--- config.mk ---
export PLATFORM = asap7
export DESIGN_NAME = mips_control
export DESIGN_NICKNAME = d
export VERILOG_FILES = /design/src/rtl/mips_control.sv
export SDC_FILE = /design/constraint.sdc
export NUM_CORES = 1
export LEC_CHECK = 0
export BUFFER_PORTS_ARGS = -buffer_cell BUFx2_ASAP7_75t_R
export CAP_MARGIN = 15
export CORE_MARGIN = 1.5
export CORE_UTILIZATION = 45
export CORNER = BC
export CTS_CLUSTER_DIAMETER = 25
export CTS_CLUSTER_SIZE = 8
export DETAILED_ROUTE_END_ITERATION = 12
export GPL_TIMING_DRIVEN = 0
export PLACE_DENSITY = 0.78
export SETUP_SLACK_MARGIN = 5.0
export SYNTH_ARGS = -nofsm -noshare
export SYNTH_HDL_FRONTEND = slang
export SYNTH_SLANG_ARGS = --single-unit
--- constraint.sdc ---
# times in ps, capacitances in fF
create_clock -name clk -period 190 [get_ports clk]
set_clock_uncertainty 15 [all_clocks]
set_input_delay 28.5 -clock clk [delete_from_list [all_inputs] [get_ports clk]]
set_output_delay 28.5 -clock clk [all_outputs]
set_load 2 [all_outputs]
--- src/rtl/mips_control.sv ---
// Main decoder for the MIPS32 subset core.
// Instruction fields in, registered datapath controls out.
module mips_control (
  input  logic       clk,
  input  logic       rst,
  input  logic [5:0] opcode,
  input  logic [5:0] funct,
  input  logic [4:0] hint,
  input  logic [4:0] rs,
  input  logic [4:0] rt,
  input  logic [4:0] rd,
  output logic [5:0] alu_op,
  output logic       alu_src,
  output logic [2:0] dm_op,
  output logic       dm_wr,
  output logic       dm_rd,
  output logic [1:0] ext_op,
  output logic [3:0] pc_op,
  output logic [1:0] reg_src,
  output logic [1:0] reg_dst,
  output logic       reg_wr,
  output logic       reg_in
);

  localparam logic [5:0] OP_SPECIAL = 6'h00;
  localparam logic [5:0] OP_REGIMM  = 6'h01;
  localparam logic [5:0] OP_J       = 6'h02;
  localparam logic [5:0] OP_JAL     = 6'h03;
  localparam logic [5:0] OP_BEQ     = 6'h04;
  localparam logic [5:0] OP_BNE     = 6'h05;
  localparam logic [5:0] OP_BLEZ    = 6'h06;
  localparam logic [5:0] OP_BGTZ    = 6'h07;
  localparam logic [5:0] OP_ADDI    = 6'h08;
  localparam logic [5:0] OP_ADDIU   = 6'h09;
  localparam logic [5:0] OP_SLTI    = 6'h0A;
  localparam logic [5:0] OP_SLTIU   = 6'h0B;
  localparam logic [5:0] OP_ANDI    = 6'h0C;
  localparam logic [5:0] OP_ORI     = 6'h0D;
  localparam logic [5:0] OP_XORI    = 6'h0E;
  localparam logic [5:0] OP_LUI     = 6'h0F;
  localparam logic [5:0] OP_LB      = 6'h20;
  localparam logic [5:0] OP_LH      = 6'h21;
  localparam logic [5:0] OP_LW      = 6'h23;
  localparam logic [5:0] OP_LBU     = 6'h24;
  localparam logic [5:0] OP_LHU     = 6'h25;
  localparam logic [5:0] OP_SB      = 6'h28;
  localparam logic [5:0] OP_SH      = 6'h29;
  localparam logic [5:0] OP_SW      = 6'h2B;

  localparam logic [5:0] ALU_ADD    = 6'h20;
  localparam logic [5:0] ALU_ADDU   = 6'h21;
  localparam logic [5:0] ALU_SUBU   = 6'h23;
  localparam logic [5:0] ALU_PASSB  = 6'h3F;

  logic [5:0] alu_op_d,  alu_op_q;
  logic       alu_src_d, alu_src_q;
  logic [2:0] dm_op_d,   dm_op_q;
  logic       dm_wr_d,   dm_wr_q;
  logic       dm_rd_d,   dm_rd_q;
  logic [1:0] ext_op_d,  ext_op_q;
  logic [3:0] pc_op_d,   pc_op_q;
  logic [1:0] reg_src_d, reg_src_q;
  logic [1:0] reg_dst_d, reg_dst_q;
  logic       reg_wr_d,  reg_wr_q;
  logic       reg_in_d,  reg_in_q;

  logic is_load, is_store, is_imm;

  always_comb begin
    alu_op_d  = '0;
    alu_src_d = 1'b0;
    dm_op_d   = '0;
    dm_wr_d   = 1'b0;
    dm_rd_d   = 1'b0;
    ext_op_d  = '0;
    pc_op_d   = '0;
    reg_src_d = '0;
    reg_dst_d = '0;
    reg_wr_d  = 1'b0;
    reg_in_d  = 1'b0;
    is_load   = 1'b0;
    is_store  = 1'b0;
    is_imm    = 1'b0;
    case (opcode)
      OP_SPECIAL: begin
        case (funct)
          6'h00, 6'h02, 6'h03: begin
            alu_op_d  = funct;
            reg_dst_d = 2'd1;
            reg_wr_d  = 1'b1;
            reg_in_d  = 1'b1;
          end
          6'h04, 6'h06, 6'h07,
          6'h20, 6'h21, 6'h22, 6'h23,
          6'h24, 6'h25, 6'h26, 6'h27,
          6'h2A, 6'h2B: begin
            if (~|hint) begin
              alu_op_d  = funct;
              reg_dst_d = 2'd1;
              reg_wr_d  = 1'b1;
            end
          end
          6'h08: begin
            if (rt == '0 && rd == '0 && hint == '0)
              pc_op_d = 4'd2;
          end
          6'h09: begin
            if (rt == '0 && hint == '0) begin
              pc_op_d   = 4'd2;
              reg_src_d = 2'd2;
              reg_dst_d = 2'd1;
              reg_wr_d  = 1'b1;
            end
          end
          default: ;
        endcase
      end
      OP_REGIMM: begin
        if (rt == 5'd0)      pc_op_d = 4'd7;
        else if (rt == 5'd1) pc_op_d = 4'd8;
      end
      OP_J: pc_op_d = 4'd1;
      OP_JAL: begin
        pc_op_d   = 4'd1;
        reg_src_d = 2'd2;
        reg_dst_d = 2'd2;
        reg_wr_d  = 1'b1;
      end
      OP_BEQ, OP_BNE, OP_BLEZ, OP_BGTZ: begin
        if (opcode[1] == 1'b0 || rt == '0) begin
          pc_op_d  = {2'b00, opcode[1:0]} + 4'd3;
          alu_op_d = ALU_SUBU;
          ext_op_d = 2'd1;
        end
      end
      OP_ADDI, OP_ADDIU, OP_SLTI, OP_SLTIU: begin
        is_imm   = 1'b1;
        ext_op_d = 2'd1;
        case (opcode[1:0])
          2'd0:    alu_op_d = ALU_ADD;
          2'd1:    alu_op_d = ALU_ADDU;
          2'd2:    alu_op_d = 6'h2A;
          default: alu_op_d = 6'h2B;
        endcase
      end
      OP_ANDI: begin is_imm = 1'b1; alu_op_d = 6'h24; end
      OP_ORI:  begin is_imm = 1'b1; alu_op_d = 6'h25; end
      OP_XORI: begin is_imm = 1'b1; alu_op_d = 6'h26; end
      OP_LUI: begin
        if (rs == '0) begin
          is_imm   = 1'b1;
          alu_op_d = ALU_PASSB;
          ext_op_d = 2'd2;
        end
      end
      OP_LW:  begin is_load = 1'b1; dm_op_d = 3'd0; end
      OP_LB:  begin is_load = 1'b1; dm_op_d = 3'd1; end
      OP_LBU: begin is_load = 1'b1; dm_op_d = 3'd2; end
      OP_LH:  begin is_load = 1'b1; dm_op_d = 3'd3; end
      OP_LHU: begin is_load = 1'b1; dm_op_d = 3'd4; end
      OP_SW:  begin is_store = 1'b1; dm_op_d = 3'd0; end
      OP_SB:  begin is_store = 1'b1; dm_op_d = 3'd1; end
      OP_SH:  begin is_store = 1'b1; dm_op_d = 3'd3; end
      default: ;
    endcase
    if (is_imm) begin
      alu_src_d = 1'b1;
      reg_wr_d  = 1'b1;
    end
    if (is_load || is_store) begin
      alu_op_d  = ALU_ADDU;
      alu_src_d = 1'b1;
      ext_op_d  = 2'd1;
    end
    if (is_load) begin
      dm_rd_d   = 1'b1;
      reg_src_d = 2'd1;
      reg_wr_d  = 1'b1;
    end
    dm_wr_d = is_store;
    // writes to r0 are dropped; the link register r31 is never r0
    if ((reg_dst_d == 2'd0 && rt == '0) ||
        (reg_dst_d == 2'd1 && rd == '0))
      reg_wr_d = 1'b0;
  end

  always_ff @(posedge clk or posedge rst) begin
    if (rst) begin
      alu_op_q  <= '0;
      alu_src_q <= 1'b0;
      dm_op_q   <= '0;
      dm_wr_q   <= 1'b0;
      dm_rd_q   <= 1'b0;
      ext_op_q  <= '0;
      pc_op_q   <= '0;
      reg_src_q <= '0;
      reg_dst_q <= '0;
      reg_wr_q  <= 1'b0;
      reg_in_q  <= 1'b0;
    end else begin
      alu_op_q  <= alu_op_d;
      alu_src_q <= alu_src_d;
      dm_op_q   <= dm_op_d;
      dm_wr_q   <= dm_wr_d;
      dm_rd_q   <= dm_rd_d;
      ext_op_q  <= ext_op_d;
      pc_op_q   <= pc_op_d;
      reg_src_q <= reg_src_d;
      reg_dst_q <= reg_dst_d;
      reg_wr_q  <= reg_wr_d;
      reg_in_q  <= reg_in_d;
    end
  end

  assign alu_op  = alu_op_q;
  assign alu_src = alu_src_q;
  assign dm_op   = dm_op_q;
  assign dm_wr   = dm_wr_q;
  assign dm_rd   = dm_rd_q;
  assign ext_op  = ext_op_q;
  assign pc_op   = pc_op_q;
  assign reg_src = reg_src_q;
  assign reg_dst = reg_dst_q;
  assign reg_wr  = reg_wr_q;
  assign reg_in  = reg_in_q;

endmodule

# After elaboration in Yosys (flattened, before gate mapping)
# Index checks and enable logic that the tools add are counted.
[totals]
register_bits = 24
input_bits = 34
[classes]
n_reduce_logical = 27
n_addsub = 1
eq_ne = 44
n_bitwise = 1
muxes = 43
[op_table]
columns = ["operator", "n"]
rows = [
  ["6-bit equality test (second input constant)", 18],
  ["6-bit by 4-bit equality test with 1-bit output (second input constant)", 10],
  ["6-bit by 3-bit equality test with 1-bit output (second input constant)", 7],
  ["6-bit case mux with 7 select lines", 1],
  ["6-bit by 2-bit equality test with 1-bit output (second input constant)", 4],
  ["6-bit 2-to-1 mux", 4],
  ["5-bit zero test", 4],
  ["1-bit 2-to-1 mux", 16],
  ["4-bit case mux with 4 select lines", 1],
  ["2-bit 2-to-1 mux", 7],
  ["13-bit OR reduction", 1],
  ["6-bit zero test", 2],
  ["2-bit case mux with 2 select lines", 3],
  ["3-bit case mux with 4 select lines", 1],
  ["4-bit case mux with 3 select lines", 1],
  ["6-bit case mux with 2 select lines", 1],
  ["5-bit OR reduction", 2],
  ["4-bit 2-to-1 mux", 2],
  ["4-bit OR reduction", 2],
  ["7-bit OR reduction", 1],
  ["6-bit by 1-bit equality test with 1-bit output (second input constant)", 1],
  ["1-bit case mux with 3 select lines", 2],
  ["2-bit case mux with 3 select lines", 1],
  ["2-bit OR reduction", 3],
  ["other kinds (11)", 21],
]

# Logic depth before layout (Yosys ltp)
# Gate-level depths: netlist (run 1).
[logic_depth]
ltp_word = 9
depth_mapped = 7

# Worst setup path before layout (run 1)
# OpenSTA, ideal clock, no wires.
[synth_path]
path_type = "input to register"
start = "input opcode[2]"
end = "register alu_op_q[0] (netlist: alu_op[0])"
n_path_buf = 1
required_ps = 160.1
arrival_ps = 165.2
stages = 6
setup_slack_ps = -5.1
path_cell_list = "BUFx3 -> OR4x1 -> OR4x2 -> AOI211x1 -> OR2x2 -> AO221x1"
[synth_via]
elab_chain_len = 5
[synth_rtl]
columns = ["item", "line", "source"]
rows = [
  ["from (decl)", "6", "input logic [5:0] opcode,"],
  ["parallel branches: the longest is 4 deep, another holds 6-bit case mux with 7 select lines", "-", ""],
  ["6-bit 2-to-1 mux *", "170", "if (is_load || is_store) begin"],
  ["named net alu_op_d[0]", "55", "logic [5:0] alu_op_d, alu_op_q;"],
  ["to (signal assigned)", "201", "alu_op_q <= alu_op_d;"],
  ["to (decl)", "55", ""],
]
# Mark *: on every way through the listed nets, which the timed path passes.

# Worst setup path after layout (run 1)
[layout_path]
start = "input opcode[5]"
end = "register alu_op_q[0] (netlist: alu_op[0])"
# The elaborated chain is that of the path after synthesis.

==> qor.txt, run 1 <==
VDD IR max: 3.80 mV
combinational share of power: 0.325
leading area contributor after synthesis: DFFASRHQNx1
drt total wl: 401 µm
Slew @ Worst Pin: 129 ps
top sig layer: M5
Initial Util: 0.474
# fillers: 227
internal power: 172 µW
Worst slew margin: 0.598
Port Buf Inserts: 55
WS Path Type: in -> reg
Hold Vio Cnt, Final: 0
Clock power frac: 0.260
syn_area_per_cell: 0.131 µm²
Area contributors post-synth: DFFASRHQNx1, INVx1, AO21x1
CP Cell Sequence: BUFx2, BUFx12f, OR4x1, OR4x2, AOI211x1, OR2x2, AO221x1
fin crit share: 0.942
GRT Total Usage: 0.0541
Clock Path Buffers: 2
critical path capture point type: register
Die H: 9.48 µm
Crit path buffers/inverters: 2
antenna viol nets, final: 0
die width: 9.48 µm
cell area after synthesis: 18.9 µm²
Vias/cell: 5.57
FMAX: 5590 MHz
die area: 89.9 µm²
Switch Pwr: 94.8 µW
static leakage: 12.4 nW
CTS tree: done
setup TNS: 0 ps
total power: 267 µW
hold crit path type: in -> reg
Tmin final: 179 ps
grt ovf: 0
H-tree depth: 1
area share of the largest cell type after synthesis: 0.441
HP Start: opcode[3]
sequential area share after synthesis: 0.441
number of cell rows: 23
post-DR wirelength/cell: 1.45 µm
detailed-route via count: 1,543
largest net degree at the start of global routing: 23
Detailed Place HPWL: 348 µm
Syn Inst Count: 144
total CTS buffers: 3
Flop pwr share: 0.414
slowest stage delay, CP: 34 ps
clock root buffer: BUFx2
Pwr Density: 10,200 nW/µm²
unrepaired setup endpoints after global routing: false
crit path max fanout: 9
Setup WS pre-CTS: -17.2 ps
YS warnings: 1
Area growth syn-to-layout: 38.3%
status: finished, final reports clean
number of global-route vias before repair: 1,518
Yosys cell types: 29
io pins: 58
Post-CTS Setup Inserts: 0
Residual DRC: 0
CP startpoint: opcode[5]
Routability Congestion: 0.484
clock sinks: 22
WL M4: 42 µm
Seq. cell area: 8.34 µm²
layout cell share with drive strength beyond 1: 0.437
Initial DRT Pass Iterations: 3
max-slew violation count: 0
wl on M2: 148 µm
Crit-path slowest cell: OR4x2
DR iter-0 viols: 16
Worst EP arrival: 185 ps
number of max-cap violations: 0
crit start category: primary input
Nets: 267
first-pass GRT wire length: 642 µm
Setup violations, final: 0
post-synthesis sequential element count: 22
n_diodes: 0
Core ar.: 39.9 µm²
switch share: 0.355
M3 WL: 184 µm
Util after Layout: 0.656
CP delay by family, top: simple AND/OR/NAND/NOR gates
area of the multi-input gates: 8.43 µm²
CTS clk-pin slew, worst paths: 25 ps
worst path required time: 196 ps
setup ws final: 11.1 ps
-- routing by layer --
metal  up-vias  GRT usage
M1         635          -
M2         794      0.104
M3          87      0.111
M5           0     0.0241
M6           0          0
M7           -          0
M4          27     0.0251
-- path summary, 6_finish.rpt --
| path | slack [ps] | cells past startpoint | endpoint |
|---|---|---|---|
| worst max-delay path | 11 | 7 | alu_op[0] |
| worst min-delay path | 2 | 3 | dm_op[2] |
| max in group asynchronous | 132 | 2 | alu_op[2] |
| min in group asynchronous | 7 | 2 | pc_op[2] |
-- metrics by stage --
stage	cells	hold slack, ps	instance area (µm²)
2_1_floorplan	165	16.4	20.0
3_5_place_dp	266	26.1	25.4
5_1_grt	277	1.55	26.2
3_3_place_gp	266	25.8	25.4
6_report	277	2.19	26.2
4_1_cts	275	0.559	26.0
-- cell usage after synthesis --
library cell,number
AO22x1,2
AO221x1,1
AO221x2,2
OR3x1,4
BUFx3,1
NOR2x1,5
AND4x2,3
OA21x2,4
NOR3x1,2
OR5x1,3
AND5x1,1
TIEHIx1,1
OA211x2,2
AND4x1,3
OR4x1,4
AOI211x1,5
OR2x2,5
INVx1,33
AO21x1,13
AND2x2,9
AND3x1,5
DFFASRHQNx1,22
OR3x2,1
OAI21x1,2
NAND2x1,2
BUFx2,6
OR4x2,1
AOI21x1,1
BUFx6f,1
-- what timing repair did --
action	in CTS	in global routing
hold endpoints to repair	8	2
gates resized for setup	0	0
endpoints found under the setup margin	0	0
hold buffers	6	2
-- registers in the layout (all words and copies together) (netlist names) --
register  count
dm_wr         1
pc_op         4
reg_wr        1
reg_dst       2
ext_op        1
alu_op        6
reg_in        1
dm_op         3
alu_src       1
reg_src       2
-- power by group through the flow --
| stage | Clock, mW | Sequential [mW] | Combinational, mW |
|---|---|---|---|
| 2_1_floorplan | 0 | 0.114 | 0.0543 |
| 3_3_place_gp | 0 | 0.114 | 0.0826 |
| 3_5_place_dp | 0 | 0.114 | 0.0832 |
| 4_1_cts | 0.0699 | 0.111 | 0.0863 |
| 5_1_grt | 0.0748 | 0.111 | 0.0912 |
| 6_report | 0.0696 | 0.111 | 0.0870 |
-- cell families (layout without fill, tap and decap cells) --
kind of cell,after synthesis,in the layout,synth area share
buf+inv,41,107,0.112
compound gates,32,32,0.197
other cells,1,22,0.00231
flops,22,22,0.441
simple gates,48,48,0.248
-- placed cells by master, fill, tap and decap left out --
cell type	count
BUFx2	72
INVx1	33
DFFASRHQNx1	22
TIEHIx1	22
AO21x1	13
AND2x2	9
NOR2x1	5
AND3x1	5
AOI211x1	5
OR2x2	5
OR4x1	4
OA21x2	4
OR3x1	4
OR5x1	3
AND4x1	3
AND4x2	3
AO22x1	2
OAI21x1	2
NOR3x1	2
NAND2x1	2
AO221x2	2
OA211x2	2
BUFx12f	1
BUFx6f	1
OR4x2	1
OR3x2	1
AOI21x1	1
AO221x1	1
AND5x1	1
-- layout make-up --
class,count,area share
tie,22,0.0368
inverter,33,0.0552
clock buffer,3,0.00836
tap,46,0.0513
timing repair buffer,63,0.175
sequential,22,0.319
multi-input combinational,80,0.322
buffer,8,0.0323
(Power assumes the default switching activity.)
==> run 2, diff against run 1 <==
- clock period: 190 -> 155 ps (I/O delays scaled with it)
==> run 2 against run 1 <==
Against the previous run:
- combinational power increased by 34%
- utilization increased by 4.6 points
- critical path depth unchanged
- critical path type unchanged
==> qor.txt, run 2 (synthesis results as in run 1) <==
Vias/cell: 5.55 (was 5.57)
io pins: 58 (unchanged)
number of cell rows: 23 (unchanged)
GRT Total Usage: 0.0608 (was 0.0541)
combinational share of power: 0.314 (was 0.325)
CP delay by family, top: simple AND/OR/NAND/NOR gates (unchanged)
layout cell share with drive strength beyond 1: 0.480 (was 0.437)
setup ws final: 0.905 ps (was 11.1 ps)
commonest non-fill, non-tap cell in the layout: BUFx2 (unchanged)
Placed Area: 25.4 µm² (about the same)
number of global-route vias before repair: 1,581 (was 1,518)
clock root buffer: BUFx2 (unchanged)
Clock power frac: 0.320 (was 0.260)
CP Cell Sequence: BUFx6f, OR5x1, OR4x2, AOI211x1, BUFx3, AO21x1, OR2x2 (was BUFx2, BUFx12f, OR4x1, OR4x2, AOI211x1, OR2x2, AO221x1)
Finished Layout Cells: 292 (was 277)
unrepaired setup endpoints after global routing: true (was false)
Worst EP arrival: 161 ps (was 185 ps)
static leakage: 14.5 nW (was 12.4 nW)
H-tree depth: 1 (unchanged)
crit path max fanout: 4 (was 9)
Area growth syn-to-layout: 48.0% (was 38.3%)
worst path required time: 162 ps (was 196 ps)
slowest stage delay, CP: 32 ps (was 34 ps)
Tmin final: 154 ps
Residual DRC: 0 (unchanged)
drt total wl: 438 µm (was 401 µm)
CTS clk-pin slew, worst paths: 26 ps (was 25 ps)
DR iter-0 viols: 24 (was 16)
Placed Cells: 266 (unchanged)
wl on M2: 152 µm (was 148 µm)
Worst slew margin: 0.585 (was 0.598)
grt ovf: 0 (unchanged)
Pwr Density: 13,300 nW/µm² (was 10,200 nW/µm²)
max-slew violation count: 0 (unchanged)
Post-Layout Inst Area: 28.0 µm² (was 26.2 µm²)
Initial Util: 0.474 (unchanged)
Switch Pwr: 123 µW (was 94.8 µW)
Crit-path slowest cell: OR4x2 (unchanged)
Die H: 9.48 µm (unchanged)
fin crit share: 0.994
Core ar.: 39.9 µm² (unchanged)
crit start category: primary input (unchanged)
first-pass GRT wire length: 715 µm (was 642 µm)
Slew @ Worst Pin: 133 ps (was 129 ps)
Hold Vio Cnt, Final: 0 (unchanged)
die area: 89.9 µm² (unchanged)
Initial DRT Pass Iterations: 2 (was 3)
hold crit path type: in -> async (was in -> reg)
max reg flops: 6 (unchanged)
Detailed Place HPWL: 349 µm (was 348 µm)
critical path capture point type: register (unchanged)
M3 WL: 213 µm (was 184 µm)
largest net degree at the start of global routing: 23 (unchanged)
switch share: 0.331 (was 0.355)
die width: 9.48 µm (unchanged)
antenna viol nets, final: 0 (unchanged)
VDD IR max: 4.56 mV (was 3.80 mV)
number of max-cap violations: 0 (unchanged)
Nets: 281 (was 267)
Setup violations, final: 0 (unchanged)
WL M4: 47 µm (was 42 µm)
hold slack: 1.81 ps (was 2.19 ps)
WS Path Type: in -> reg (unchanged)
total CTS buffers: 3 (unchanged)
Port Buf Inserts: 55 (unchanged)
internal power: 248 µW (was 172 µW)
Setup WS pre-CTS: -45.1 ps (was -17.2 ps)
Clock Path Buffers: 2 (unchanged)
CTS tree: done (unchanged)
status: finished, final reports clean (unchanged)
post-DR wirelength/cell: 1.50 µm (was 1.45 µm)
FMAX: 6490 MHz
Routability Congestion: 0.502 (was 0.484)
clock sinks: 22 (unchanged)
n_diodes: 0 (unchanged)
most frequent cells in the layout: BUFx2, INVx1, DFFASRHQNx1, TIEHIx1, AO21x1 (unchanged)
Flop pwr share: 0.365 (was 0.414)
detailed-route via count: 1,622 (was 1,543)
Util after Layout: 0.702 (was 0.656)
Crit path buffers/inverters: 2 (unchanged)
-- run 2: worst max path at each step --
| stage | cells after the start | start | endpoint |
|---|---|---|---|
| after floorplan | 6 | opcode[5] | reg_wr |
| after global placement | 6 | hint[1] | alu_op[0] |
| after detailed placement | 6 | hint[1] | alu_op[0] |
| after CTS | 6 | hint[4] | alu_op[0] |
| after global routing | 7 | hint[4] | reg_wr |
| final | 7 | hint[4] | alu_op[5] |
-- run 2: metrics by stage --
step	setup TNS (ps)	total power, mW
final	0	0.371
after global routing	-0.889	0.382
after CTS	0	0.368
after detailed placement	-277	0.242
after global placement	-275	0.241
after floorplan	-107	0.207
-- run 2: power by group through the flow --
stage	logic, mW	clock network (mW)	registers (mW)
after floorplan	0.0670	0	0.140
after global placement	0.102	0	0.140
after detailed placement	0.102	0	0.140
after CTS	0.113	0.120	0.136
after global routing	0.122	0.123	0.136
final	0.117	0.119	0.136
-- run 2: layer usage --
layer  vias up  track usage  part of all wire
M1         664            -                 -
M2         830        0.120              0.35
M3         102        0.127              0.49
M4          26       0.0192              0.11
M5           0       0.0303             0.057
M6           0            0                 0
M7           -            0                 0
-- run 2: layout make-up --
cell class                      count  area, µm²
Buffer                              6      0.831
Inverter                           33       1.46
Multi-Input combinational cell     80       8.49
Sequential cell                    22       8.34
Clock buffer                        4      0.394
Fill cell                         231       11.9
Tie cell                           22      0.962
Timing Repair Buffer               79       6.20
Tap cell                           46       1.34
-- run 2: what timing repair did --
| item | in CTS | in global routing |
|---|---|---|
| gates resized for setup | 13 | 5 |
| hold buffers | 16 | 2 |
| setup buffers | 5 | 1 |
| setup endpoints to repair | 6 | 2 |
| hold endpoints to repair | 11 | 3 |
| pin swaps | 9 | 6 |
